**src/rtl/aurora_qpll_seq_pkg.sv**
```systemverilog
`default_nettype none
// aurora_qpll_seq_pkg: shared types and sizing helpers for the QPLL reset sequencer. Rev 1.0

package aurora_qpll_seq_pkg;

  typedef enum logic [2:0] {
    ST_ASSERT    = 3'd0,
    ST_WAIT_LOCK = 3'd1,
    ST_STABLE    = 3'd2,
    ST_READY     = 3'd3,
    ST_FAULT     = 3'd4
  } qpll_state_t;

  localparam int RETRY_W = 8;

  function automatic int timer_width(input int a, input int b, input int c);
    int m;
    m = a;
    if (b > m) m = b;
    if (c > m) m = c;
    return (m < 2) ? 1 : $clog2(m);
  endfunction

endpackage

`default_nettype wire

```
**src/rtl/aurora_sync_2ff.sv**
```systemverilog
`default_nettype none
// aurora_sync_2ff: single-bit two-flop synchronizer with a configurable reset value. Rev 1.0

module aurora_sync_2ff #(
  parameter logic RST_VAL = 1'b0
) (
  input  logic clk,
  input  logic rst,
  input  logic d,
  output logic q
);

  logic meta;

  always_ff @(posedge clk) begin
    if (rst) begin
      meta <= RST_VAL;
      q    <= RST_VAL;
    end else begin
      meta <= d;
      q    <= meta;
    end
  end

endmodule

`default_nettype wire

```
**src/rtl/aurora_qpll_reset_seq.sv**
```systemverilog
`default_nettype none
// aurora_qpll_reset_seq: QPLL reset/lock supervisor with bounded retries and sticky fault. Rev 1.0
// Optional lock-loss counter port enabled by defining AURORA_QPLL_SEQ_LOSS_CNT_EN.

module aurora_qpll_reset_seq
  import aurora_qpll_seq_pkg::*;
#(
  parameter int RESET_CYCLES  = 16,
  parameter int LOCK_TIMEOUT  = 65536,
  parameter int STABLE_CYCLES = 1024,
  parameter int MAX_RETRIES   = 7
) (
  input  logic               init_clk_in,
  input  logic               reset_in,
  input  logic               qplllock_in,
  input  logic               qpllrefclklost_in,
  input  logic               restart_in,
  output logic               qpll_reset_out,
  output logic               qpll_ready_out,
  output logic               fault_out,
  output logic [RETRY_W-1:0] retry_count_out
`ifdef AURORA_QPLL_SEQ_LOSS_CNT_EN
  ,
  output logic [15:0]        lock_loss_count_out
`endif
);

  localparam int TW = timer_width(RESET_CYCLES, LOCK_TIMEOUT, STABLE_CYCLES);
  localparam logic [TW-1:0]      RESET_LAST  = TW'(RESET_CYCLES - 1);
  localparam logic [TW-1:0]      LOCK_LAST   = TW'(LOCK_TIMEOUT - 1);
  localparam logic [TW-1:0]      STABLE_LAST = TW'(STABLE_CYCLES - 1);
  localparam logic [RETRY_W-1:0] RETRY_MAX   = RETRY_W'(MAX_RETRIES);

  logic lock_s, lost_s;

  aurora_sync_2ff #(.RST_VAL(1'b0)) u_sync_lock (
    .clk (init_clk_in),
    .rst (reset_in),
    .d   (qplllock_in),
    .q   (lock_s)
  );

  aurora_sync_2ff #(.RST_VAL(1'b0)) u_sync_lost (
    .clk (init_clk_in),
    .rst (reset_in),
    .d   (qpllrefclklost_in),
    .q   (lost_s)
  );

  qpll_state_t        state, state_nx;
  logic [TW-1:0]      timer, timer_nx;
  logic [RETRY_W-1:0] retry, retry_nx;
  logic               fail;

  always_comb begin
    state_nx = state;
    timer_nx = timer;
    retry_nx = retry;
    fail     = 1'b0;
    case (state)
      ST_ASSERT: begin
        if (lost_s) begin
          timer_nx = '0;
        end else if (timer == RESET_LAST) begin
          timer_nx = '0;
          state_nx = ST_WAIT_LOCK;
        end else begin
          timer_nx = timer + 1'b1;
        end
      end
      ST_WAIT_LOCK: begin
        if (lock_s) begin
          timer_nx = '0;
          state_nx = ST_STABLE;
        end else if (timer == LOCK_LAST) begin
          fail = 1'b1;
        end else begin
          timer_nx = timer + 1'b1;
        end
      end
      ST_STABLE: begin
        if (!lock_s || lost_s) begin
          fail = 1'b1;
        end else if (timer == STABLE_LAST) begin
          timer_nx = '0;
          state_nx = ST_READY;
        end else begin
          timer_nx = timer + 1'b1;
        end
      end
      ST_READY: begin
        if (!lock_s || lost_s) begin
          retry_nx = '0;
          timer_nx = '0;
          state_nx = ST_ASSERT;
        end
      end
      ST_FAULT: ;
      default: state_nx = ST_ASSERT;
    endcase

    // A lock drop and refclk loss in the same cycle arrive here as one fail.
    if (fail) begin
      timer_nx = '0;
      if (retry == RETRY_MAX) begin
        state_nx = ST_FAULT;
      end else begin
        retry_nx = retry + 1'b1;
        state_nx = ST_ASSERT;
      end
    end

    if (restart_in) begin
      state_nx = ST_ASSERT;
      timer_nx = '0;
      retry_nx = '0;
    end
  end

  // Outputs are decoded from the next state so they move with the state register.
  always_ff @(posedge init_clk_in) begin
    if (reset_in) begin
      state           <= ST_ASSERT;
      timer           <= '0;
      retry           <= '0;
      qpll_reset_out  <= 1'b1;
      qpll_ready_out  <= 1'b0;
      fault_out       <= 1'b0;
      retry_count_out <= '0;
    end else begin
      state           <= state_nx;
      timer           <= timer_nx;
      retry           <= retry_nx;
      qpll_reset_out  <= (state_nx == ST_ASSERT) || (state_nx == ST_FAULT);
      qpll_ready_out  <= (state_nx == ST_READY);
      fault_out       <= (state_nx == ST_FAULT);
      retry_count_out <= retry_nx;
    end
  end

`ifdef AURORA_QPLL_SEQ_LOSS_CNT_EN
  logic        loss_evt;
  logic [15:0] loss_cnt;

  assign loss_evt = (state == ST_READY) && !restart_in && (!lock_s || lost_s);

  always_ff @(posedge init_clk_in) begin
    if (reset_in) begin
      loss_cnt <= '0;
    end else if (loss_evt && (loss_cnt != 16'hFFFF)) begin
      loss_cnt <= loss_cnt + 1'b1;
    end
  end

  assign lock_loss_count_out = loss_cnt;
`endif

endmodule

`default_nettype wire

```
**config.mk**
```make
export PLATFORM = asap7
export DESIGN_NAME = aurora_qpll_reset_seq
export DESIGN_NICKNAME = d
export VERILOG_FILES = /design/src/rtl/aurora_qpll_seq_pkg.sv /design/src/rtl/aurora_sync_2ff.sv /design/src/rtl/aurora_qpll_reset_seq.sv
export SDC_FILE = /design/constraint.sdc
export NUM_CORES = 1
export LEC_CHECK = 0
export BUFFER_PORTS_ARGS = -buffer_cell BUFx2_ASAP7_75t_R
export CAP_MARGIN = 25
export CELL_PAD_IN_SITES_DETAIL_PLACEMENT = 0
export CELL_PAD_IN_SITES_GLOBAL_PLACEMENT = 1
export CORE_ASPECT_RATIO = 1.4
export CORE_UTILIZATION = 43
export CORNER = WC
export CTS_CLUSTER_DIAMETER = 5
export DETAILED_ROUTE_END_ITERATION = 16
export PLACE_DENSITY_LB_ADDON = 0.1
export SYNTH_ARGS = -nofsm -noshare
export SYNTH_HDL_FRONTEND = slang
export SYNTH_SLANG_ARGS = --single-unit
```
**constraint.sdc**
```tcl
# times in ps, capacitances in fF
create_clock -name init_clk_in -period 440 [get_ports init_clk_in]
set_input_delay 132 -clock init_clk_in [delete_from_list [all_inputs] [get_ports init_clk_in]]
set_output_delay 132 -clock init_clk_in [all_outputs]
set_load 5 [all_outputs]
```
* Word-level counts from Yosys, hierarchy flattened
Index checks and enable logic that the tools add are counted.
Cells by class: add/subtract/negate cells 2, eq/ne operators 13, muxes and demuxes 26, reduce and logical (&&, ||, !) cells 9
Operators with widths (count):
- 16-bit two-way mux | 7
- 16-bit case mux with 4 select lines | 1
- 8-bit two-way mux | 4
- 3-bit two-way mux | 9
- 16-bit by 1-bit adder with 16-bit output, second input constant | 1
- 16-bit by 10-bit == test with 1-bit output, second input constant | 1
- 16-bit == test, second input constant | 1
- 16-bit by 4-bit == test with 1-bit output, second input constant | 1
- 3-bit case mux with 5 select lines | 1
- 3-bit by 2-bit == test with 1-bit output, second input constant | 3
- 8-bit by 1-bit adder with 8-bit output, second input constant | 1
- 8-bit by 3-bit == test with 1-bit output, second input constant | 1
- 3-bit == test, second input constant | 2
- 3-bit logical NOT | 2
- 2-bit inequality test, second input constant | 2
- 4-bit AND reduction | 1
- 4-bit nonzero test | 1
- 3-bit by 1-bit == test with 1-bit output, second input constant | 1
- 1-bit two-way mux | 3
- 3-bit by 2-bit inequality test with 1-bit output, second input constant | 1
- 3-bit OR reduction | 1
- 1-bit logical OR | 2
- 1-bit case mux with 2 select lines | 1
- 2-bit OR reduction | 1
- 1-bit logical NOT | 1
Storage, ports and cells: register bits after elaboration 34, input port bits 5, output and inout bits 11, logic and storage cells 60

* Longest topological paths before layout
Gate-level depths: netlist (run 1).
depth in word-level cells 8, depth in mapped cells 9, gate-level depth less buffers 6

* Hierarchy
Synthesis (run 1) repeated with hierarchy kept, for this count alone.
Unflattened totals: cells, all modules 209, area, all modules 25.938 µm²
Modules (own cells, without submodules):
- aurora_qpll_reset_seq | times used 1, cells each 197, area each 24.101 µm², sequential area each 8.456 µm²
- aurora_sync_2ff | times used 2, cells each 6, area each 0.919 µm², sequential area each 0.583 µm²

* Worst setup path after synthesis (run 1)
No wires, ideal clock.
kind register to register, start point reg timer[0], end point reg qpll_reset_out, setup time 28.0 ps, arrival time 457.3 ps, data required time 412.0 ps, path slack -45.3 ps, cell stages (with the launch flop) 8, path buffers 2, period minus slack after synthesis 485.3 ps, cells stage by stage DFFHQNx1 > OR4x1 > OR4x1 > OA22x2 > BUFx12f > OA211x2 > BUFx6f > NOR2x2
Between the ends: longest elaborated chain between the ends 8, elaborated cells on any way between the ends 16, those cells by class eq/ne: 4; mux: 10; reduce/logical: 2
RTL lines:
- from (decl) | RTL line aurora_qpll_reset_seq.sv:51 | logic [TW-1:0] timer, timer_nx;
- from (signal assigned) | RTL line aurora_qpll_reset_seq.sv:132 | timer <= timer_nx;
- 16-bit by 10-bit == test with 1-bit output (tied with other cells) | RTL line aurora_qpll_reset_seq.sv:84 | end else if (timer == STABLE_LAST) begin
- 3-bit two-way mux (tied with other cells) | RTL line aurora_qpll_reset_seq.sv:84
- 3-bit two-way mux (tied with other cells) | RTL line aurora_qpll_reset_seq.sv:82 | if (!lock_s || lost_s) begin
- 3-bit case mux with 5 select lines / 1-bit case mux with 2 select lines (equally long branches) | RTL line aurora_qpll_reset_seq.sv:60 | case (state)
- 3-bit two-way mux * | RTL line aurora_qpll_reset_seq.sv:103 | if (fail) begin
- 3-bit two-way mux * | RTL line aurora_qpll_reset_seq.sv:113 | if (restart_in) begin
- 3-bit == test / 3-bit logical NOT (equally long branches) | RTL line aurora_qpll_reset_seq.sv:134 | qpll_reset_out <= (state_nx == ST_ASSERT) || (state_nx == ST_FAULT);
- 1-bit logical OR * | RTL line aurora_qpll_reset_seq.sv:134
- to (signal assigned) | RTL line aurora_qpll_reset_seq.sv:134
- to (decl) | RTL line aurora_qpll_reset_seq.sv:18 | output logic qpll_reset_out,
Every way passes the cells marked *; elsewhere a longest branch is shown, timed or not. A chain may end at the register's enable or synchronous reset.

* Worst setup path after layout (run 1)
start point reg timer[9], end point reg timer[14]
Between the ends: longest elaborated chain between the ends 5, elaborated cells on any way between the ends 17, those cells by class add/sub: 1; eq/ne: 4; mux: 10; reduce/logical: 2
RTL lines:
- branches (longest 5 deep; another with 16-bit by 1-bit adder with 16-bit output)
Parallel ways; which one is timed is not known. The select of a mux whose other input is x is not followed.

==> impl_metrics.py, run 1 <==
metrics = {
    "outcome": {
        "status": "finished, violations left",
        "violations": "negative setup slack",
    },
    "timing": {
        "fin_hold_ws_ps": 72.0,
        "relSlewSlack_pct": 73.1,
        "worst_pin_slew_ps": 86.0,
        "skew_ps": 9.17,
        "finalCriticalPeriod_ps": 448,
        "period_share_pct": 102,
        "grt_setup_unrepaired": "yes",
        "finalHoldViolCount": 0,
        "setup_viol": 6,
        "fmax_mhz": 2230,
        "drv_slew": 0,
        "fin_ws_ps": -7.81,
    },
    "global_route": {
        "overflow": 0,
        "grt_pass1_wl_um": 916,
        "grt_max_degree": 12,
        "grt_pass1_vias": 2122,
        "grt_util_all_layers_pct": 6.97,
    },
    "clocking": {
        "path_clk_slew_ps": 51,
        "cts_max_level": 2,
        "clk_latency_ps": 77,
        "cts_buffers": 5,
        "cts.sinks": 33,
        "hold_buffers": 0,
        "cts_tree": "built",
        "clockBufferDepth": 2,
        "clockRootBuffer": "BUFx2",
    },
    "detailed_routing": {
        "drt_iter0_drc": 22,
        "wl_per_cell_um": 1.64,
        "vias_per_cell": 6.21,
        "drc": 0,
        "dr.pass1.iters": 4,
        "routed_wl_um": 560,
        "ant_nets": 0,
        "vias": 2116,
    },
    "placement": {
        "place_inst": 329,
        "numPortBuffers": 15,
        "placed_cell_area_um2": 32.6,
        "gp_congestion": 0.549,
        "dp_hpwl_um": 445,
    },
    "power": {
        "pwr-share-seq_pct": 56.1,
        "finalPower_w": 0.000125,
        "internal_power_w": 0.0000983,
        "vdd_drop_max_uv": 1150,
        "switching_share_pct": 21.2,
        "pwr-share-comb_pct": 5.1,
        "cellPowerDensity_nw_per_um2": 3620,
        "switching_power_w": 0.0000266,
        "clkPwrFrac_pct": 38.8,
        "leakagePower_nw": 512,
    },
    "synthesis": {
        "synth_commonest_cells": "33 x DFFHQNx1, 23 x INVx1, 19 x AND2x2",
        "syn_inst": 219,
        "synth_area_um2": 27.5,
        "synth_most_common_cell": "DFFHQNx1",
        "syn-mean-instance-area_um2": 0.125,
        "synthesis.nets": 224,
        "yosysUniqueCellTypes": 34,
        "ys.flop_type": "DFFHQNx1",
        "yosysTopAreaCell": "DFFHQNx1",
        "synth_area_leaders": "DFFHQNx1 35%, AND2x2 6.1%, AND4x1 5.6%",
        "synthArstFlopShare_pct": 0,
        "yosysWarnings": 1,
        "synth-seq-area-share_pct": 35.0,
        "ys_seq_elements": 33,
        "synth_top_area_share_pct": 35.0,
    },
    "finish": {
        "layout.nets": 277,
        "area_growth_pct": 26.0,
        "final_util_pct": 56.3,
        "final_area_um2": 34.6,
        "instances_no_fill": 341,
        "num-fill-cells": 343,
        "layout-drive-gt1-share_pct": 45.1,
        "n_antenna_cell": 0,
    },
    "floorplanning": {
        "core_area_um2": 61.5,
        "io_pins": 16,
        "chipHeight_um": 11.5,
        "row_count": 34,
        "die_w_um": 8.75,
        "start_util_pct": 44.7,
        "die_area_um2": 100,
    },
    "setup_path": {
        "cp.arrival_ps": 502,
        "required_ps": 494,
        "criticalPathCategory": "reg -> reg",
        "setup.worst_path.end_class": "flip-flop",
        "cp_max_fo": 3,
        "start_kind": "flip-flop",
    },
    "hold_path": {
        "hold_class": "in -> reg",
    },
    "job": {
        "maxCapViolCount": 0,
    },
}
[cell type report]
class | instances | area (um2) | share of cell area, %
Multi-Input combinational cell | 150 | 16.2 | 46.7
Sequential cell | 33 | 9.62 | 27.8
Tap cell | 68 | 1.98 | 5.73
Clock buffer | 8 | 0.846 | 2.44
Inverter | 24 | 1.08 | 3.12
Timing Repair Buffer | 58 | 4.91 | 14.2
[metal layers]
layer / global-route usage, % / wire length (um)
M4: 1.97 / 28
M7: 0 / 0
M6: 0 / 0
M2: 12.5 / 189
M5: 2.07 / 13
M3: 16.8 / 328
[stage by stage]
stage	setup TNS [ps]	worst slack, ps
after detailed placement	-40.2	-12.8
after global routing	-127	-15.9
final	-28.4	-7.81
after floorplan	-556	-44.1
after global placement	-11.3	-6.96
after CTS	-22.7	-8.07
[cell families (layout without fill, tap and decap cells)]
logic type,after synthesis,count (layout),share of synthesized area (%)
DFF,33,33,35.0
AOI/OAI and AO/OA,38,38,16.1
xor gates and xnor gates,6,6,3.50
and+or+nand+nor,106,106,36.9
buffers and inverters,36,90,8.44
[placed cells by master, fill, tap and decap left out, drive strengths merged]
cell type,count
AND2,20
AND3,15
AND4,15
AND5,2
AO21,7
AO221,7
AO32,4
AOI21,4
AOI211,1
BUF,66
DFFHQN,33
INV,24
NAND2,10
NOR2,14
NOR3,2
OA21,9
OA211,1
OA22,1
OAI21,3
OAI22,1
OR2,4
OR3,13
OR4,9
OR5,2
XNOR2,2
XOR2,4
[state kept, by name, summed over array words and instances (netlist names)]
register          flops
timer                16
u_sync_lost.meta      1
fault_out             1
retry                 8
u_sync_lost.q         1
qpll_ready_out        1
state                 2
qpll_reset_out        1
u_sync_lock.q         1
u_sync_lock.meta      1
[repair_timing]
item                       CTS  global route
setup endpoints to repair   15            21
setup buffers                3             1
resized for setup            1            15
pin swaps                    6            22
[power groups by stage]
stage,clock network (W),registers (W),logic [W]
after floorplan,0,0.0000735,0.00000419
after global placement,0,0.0000734,0.00000624
after detailed placement,0,0.0000734,0.00000633
after CTS,0.0000497,0.0000704,0.00000634
after global routing,0.0000515,0.0000704,0.00000664
final,0.0000487,0.0000704,0.00000638
[worst max-delay path: stages, from the launching register on]
cell and delay, ps:
DFFHQNx1 91, OR4x1 67, OR4x1 70, BUFx3 37
BUFx3 30, OR4x2 67, NAND2x1 23, AND3x1 39
[path summary, 6_finish.rpt]
path	start	endpoint	slack [ps]	cells past startpoint
max	timer[9]	timer[14]	-8	7
min	reset_in	u_sync_lost.q	72	2
max reg2reg	timer[9]	timer[14]	-8	7
min reg2reg	u_sync_lost.meta	u_sync_lost.q	73	1
Note: power is estimated with default switching activity, not from simulation.
==> inputs of run 2 (changes only) <==
ABC_AREA = 1   (was default)
CORE_UTILIZATION = 44   (was 43)
==> impl_metrics.py, run 2 <==
metrics = {
    "floorplanning": {
        "core_area_um2": 71.7,
        "die_area_um2": 112,
        "die_w_um": 9.24,
        "start_util_pct": 45.0,
        "row_count": 37,
        "chipHeight_um": 12.1,
        "io_pins": 16,
    },
    "finish": {
        "layout.nets": 320,
        "reg_top3": "timer (16), retry (8), state (2)",
        "layout-drive-gt1-share_pct": 34.3,
        "final_common_cell": "BUFx2",
        "area_growth_pct": 20.3,
        "largest_register_ffs": 16,
        "mostFrequentLayoutCells": "55 x BUFx2, 38 x NAND2x1, 34 x INVx1, 33 x DFFHQNx1, 23 x AOI21x1",
        "seqCellArea_um2": 9.62,
        "multi_input_area_um2": 20.3,
        "regMostFlops": "timer",
        "final_area_um2": 38.8,
        "num-fill-cells": 449,
        "n_antenna_cell": 0,
    },
    "hold_path": {
        "hold_class": "reg -> reg",
    },
    "detailed_routing": {
        "routed_wl_um": 561,
        "wl_per_cell_um": 1.44,
        "ant_nets": 0,
        "vias_per_cell": 5.57,
        "vias": 2166,
        "drt_iter0_drc": 18,
        "dr.pass1.iters": 2,
        "drc": 0,
    },
    "clocking": {
        "cts_tree": "built",
        "path_clk_slew_ps": 48,
        "hold_buffers": 0,
        "clockRootBuffer": "BUFx2",
        "cts_buffers": 5,
        "cts.sinks": 33,
        "clk_latency_ps": 77,
        "clockBufferDepth": 2,
        "cts_max_level": 2,
    },
    "timing": {
        "setup_viol": 0,
        "period_share_pct": 94.6,
        "relSlewSlack_pct": 74.8,
        "drv_slew": 0,
        "finalHoldViolCount": 0,
        "finalCriticalPeriod_ps": 416,
        "tns_ps": 0,
        "fmax_mhz": 2400,
        "skew_ps": 6.77,
        "worst_pin_slew_ps": 80.5,
    },
    "setup_path": {
        "start_kind": "flip-flop",
        "required_ps": 308,
        "cp.arrival_ps": 284,
        "cp_max_fo": 6,
        "setup.worst_path.end_class": "output pin",
        "criticalPathCategory": "reg -> out",
    },
    "synthesis": {
        "synth_commonest_cells": "38 x NAND2x1, 35 x INVx1, 33 x DFFHQNx1",
        "synth-seq-area-share_pct": 29.8,
        "yosysWarnings": 1,
        "synth-xor-area-share_pct": 4.47,
        "synth_most_common_cell": "NAND2x1",
        "synthSimpleGateAreaFrac_pct": 38.5,
        "synthAdderAreaFrac_pct": 0,
        "ys_seq_elements": 33,
        "synth_area_leaders": "DFFHQNx1 30%, NAND2x1 10%, NAND3x1 8.4%",
        "synth_compound_area_share_pct": 19.9,
        "yosysTopAreaCell": "DFFHQNx1",
        "synth_comb_area_leader": "simple AND/OR/NAND/NOR gates",
        "syn_inst": 256,
        "synth_area_um2": 32.3,
        "synth_top_area_share_pct": 29.8,
        "yosysUniqueCellTypes": 26,
        "synthesis.nets": 261,
        "syn-mean-instance-area_um2": 0.126,
        "synthArstFlopShare_pct": 0,
        "ys.flop_type": "DFFHQNx1",
    },
    "power": {
        "finalPower_w": 0.000115,
        "leakagePower_nw": 501,
        "vdd_drop_max_uv": 1090,
        "cellPowerDensity_nw_per_um2": 2950,
    },
    "placement": {
        "gp_congestion": 0.565,
        "placed_cell_area_um2": 37.4,
        "dp_hpwl_um": 439,
        "numPortBuffers": 15,
    },
    "job": {
        "maxCapViolCount": 0,
    },
    "global_route": {
        "grt_pass1_vias": 2124,
        "grt_pass1_wl_um": 945,
        "overflow": 0,
        "grt_util_all_layers_pct": 6.66,
        "grt_max_degree": 13,
    },
    "outcome": {
        "status": "finished, final reports clean",
    },
}
==> run 2: cell count changes after synthesis, sizes merged, moves of 7 or more <==
cell and delta:
INV +13, AND2 -7, AND4 -13, OR4 -8, BUF -7, NAND2 +31, NOR2 +7, OR3 -13
AOI21 +19, AO221 -7, NAND3 +17, OAI21 +10
==> run 2: cell families after synthesis <==
family / after synthesis
AO/OA/AOI/OAI: 53
XOR/XNOR: 9
buffers and inverters: 42
flip-flops: 33
AND/OR/NAND/NOR: 119
==> run 2: area by class of cell <==
type	count	area share, %
multi-input combinational	181	52.3
sequential	33	24.8
timing repair buffer	57	11.5
tap	74	5.56
inverter	37	4.36
clock buffer	7	1.43
==> run 2: routing by layer <==
metal	routed length (um)	share of wire, %	up-vias	GRT usage, %
M3	312	56	48	15.1
M2	211	38	1157	12.6
M1	-	-	946	-
M7	0	0	-	0
M5	17	3.0	0	2.35
M4	18	3.2	15	1.98
M6	0	0	0	0
==> run 2: final timing paths <==
path                    to  cells after the start        startpoint  slack, ps
max              fault_out                      3         fault_out         24
min          u_sync_lost.q                      1  u_sync_lost.meta         67
min reg2reg  u_sync_lost.q                      1  u_sync_lost.meta         67
max reg2reg      timer[11]                      9          timer[3]         24
==> run 2: what timing repair did <==
action,4_1_cts,5_1_grt
endpoints found under the hold margin,0,0
pin swaps,1,3
gates resized for setup,2,4
setup buffers,2,10
setup endpoints to repair,2,18
==> run 2: worst max-delay path, stage by stage (launching register included) <==
cell and delay, ps:
DFFHQNx1 90, BUFx2 44, INVx2 28, BUFx3 44
==> run 2: through the flow <==
stage | hold slack [ps] | setup WS (ps) | cells | utilization, %
global route | 59.8 | -0.499 | 389 | 54.1
finish | 67.3 | 23.5 | 389 | 54.1
floorplan | 70.2 | 7.10 | 256 | -
CTS | 66.3 | 2.33 | 379 | 53.0
detailed placement | 71.7 | 5.28 | 371 | 52.1
global placement | 71.1 | 10.8 | 371 | 52.1
==> run 2: where the power goes <==
part	internal, W	switching [W]
sequential	0.0000699	0.000000592
clock	0.0000140	0.0000226
combinational	0.00000281	0.00000416
==> inputs of run 3 (changes only) <==
PLACE_DENSITY = 0.76   (was default)
PLACE_DENSITY_LB_ADDON = default   (was 0.1)
==> impl_metrics.py, run 3 (synthesized netlist as in run 2, its figures left out) <==
metrics = {
    "clocking": {
        "path_clk_slew_ps": 48,
        "clockBufferDepth": 2,
        "cts_tree": "built",
        "cts.sinks": 33,
        "cts_max_level": 2,
        "cts_buffers": 5,
        "hold_buffers": 0,
        "clockRootBuffer": "BUFx2",
        "clk_latency_ps": 77,
    },
    "detailed_routing": {
        "drc": 0,
        "dr.pass1.iters": 3,
        "m3_length_um": 304,
        "routed.top_layer": "M5",
        "vias_per_cell": 5.54,
        "drt_iter0_drc": 17,
        "ant_nets": 0,
        "vias": 2166,
        "routed_wl_um": 545,
        "m4WireLength_um": 19,
        "drt-m2-wl_um": 208,
        "wl_per_cell_um": 1.39,
    },
    "finish": {
        "layout-drive-gt1-share_pct": 34.7,
        "final_common_cell": "BUFx2",
        "n_antenna_cell": 0,
        "reg_top3": "timer (16), retry (8), state (2)",
        "area_growth_pct": 21.5,
        "regMostFlops": "timer",
        "largest_register_ffs": 16,
        "instances_no_fill": 391,
        "mostFrequentLayoutCells": "55 x BUFx2, 38 x NAND2x1, 34 x INVx1, 33 x DFFHQNx1, 23 x AOI21x1",
        "layout.nets": 321,
        "num-fill-cells": 384,
    },
    "setup_path": {
        "cp_max_fo": 9,
        "cp.arrival_ps": 474,
        "criticalPathCategory": "reg -> reg",
        "setup.worst_path.end_class": "flip-flop",
        "start_kind": "flip-flop",
        "required_ps": 492,
    },
    "timing": {
        "relSlewSlack_pct": 74.9,
        "finalCriticalPeriod_ps": 422,
        "worst_pin_slew_ps": 80.2,
        "tns_ps": 0,
        "skew_ps": 8.23,
        "fmax_mhz": 2370,
        "finalHoldViolCount": 0,
        "period_share_pct": 95.8,
        "drv_slew": 0,
        "setup_viol": 0,
    },
    "power": {
        "cellPowerDensity_nw_per_um2": 3230,
        "clkPwrFrac_pct": 38.5,
        "finalPower_w": 0.000127,
        "vdd_drop_max_uv": 904,
        "leakagePower_nw": 510,
        "internal_power_w": 0.0000983,
        "switching_share_pct": 21.9,
        "switching_power_w": 0.0000277,
        "pwr-share-seq_pct": 55.6,
        "pwr-share-comb_pct": 5.9,
    },
    "placement": {
        "gp_congestion": 0.520,
        "dp_hpwl_um": 447,
        "numPortBuffers": 15,
        "place_inst": 376,
    },
    "floorplanning": {
        "start_util_pct": 45.0,
        "row_count": 37,
        "chipHeight_um": 12.1,
        "die_area_um2": 112,
        "die_w_um": 9.24,
        "io_pins": 16,
        "core_area_um2": 71.7,
    },
    "hold_path": {
        "hold_class": "reg -> reg",
    },
    "global_route": {
        "grt_pass1_vias": 2200,
        "grt_util_all_layers_pct": 6.42,
        "grt_max_degree": 12,
        "overflow": 0,
        "grt_pass1_wl_um": 939,
    },
    "outcome": {
        "status": "finished, final reports clean",
    },
    "job": {
        "maxCapViolCount": 0,
    },
}
-- run 3: metal layers --
metal / track usage [%] / up-vias
M7: 0 / -
M6: 0 / 0
M5: 1.98 / 0
M4: 1.48 / 14
M3: 14.9 / 48
M2: 12.4 / 1155
M1: - / 949
-- run 3: critical path, stage by stage (launching register included) --
cell	delay [ps]
DFFHQNx1	95
NOR2x1	32
BUFx2	38
NAND3x1	33
NOR2x2	24
INVx1	24
OAI21x1	24
NAND2x2	37
BUFx6f	47
NAND3x1	20
AOI21x1	19
-- run 3: cell type report --
cell class / instances / area (um2) / area share, %
clock buffer: 8 / 0.846 / 2.16
inverter: 37 / 1.71 / 4.35
multi-input combinational: 181 / 20.3 / 51.8
sequential: 33 / 9.62 / 24.5
tap: 74 / 2.16 / 5.50
timing repair buffer: 58 / 4.56 / 11.6
-- run 3: what timing repair did --
item | CTS | global route
setup endpoints to repair | 10 | 18
pin swaps | 0 | 3
gates resized for setup | 2 | 11
setup buffers | 3 | 5
-- run 3: path summary, 6_finish.rpt --
check	from	end	slack (ps)	depth (start not counted)
setup / recovery	timer[3]	timer[4]	18	10
hold / removal	u_sync_lost.meta	u_sync_lost.q	71	1
setup reg to reg	timer[3]	timer[4]	18	10
hold reg to reg	u_sync_lost.meta	u_sync_lost.q	71	1
-- run 3: metrics by stage --
stage / hold slack [ps] / utilization, % / cell area (um2) / setup WS [ps]
3_3_place_gp: 71.3 / 52.4 / 37.6 / 5.93
5_1_grt: 64.9 / 54.7 / 39.2 / -0.550
4_1_cts: 68.9 / 54.0 / 38.7 / 1.10
2_1_floorplan: 70.2 / - / 32.3 / 7.10
3_5_place_dp: 71.5 / 52.4 / 37.6 / -1.26
6_report: 70.9 / 54.7 / 39.2 / 18.4
-- run 3: power groups by stage --
stage          Sequential [W]  Combinational, W   Clock, W
2_1_floorplan       0.0000736        0.00000531          0
3_3_place_gp        0.0000734        0.00000727          0
3_5_place_dp        0.0000734        0.00000729          0
4_1_cts             0.0000704        0.00000741  0.0000497
5_1_grt             0.0000704        0.00000784  0.0000520
6_report            0.0000704        0.00000742  0.0000487
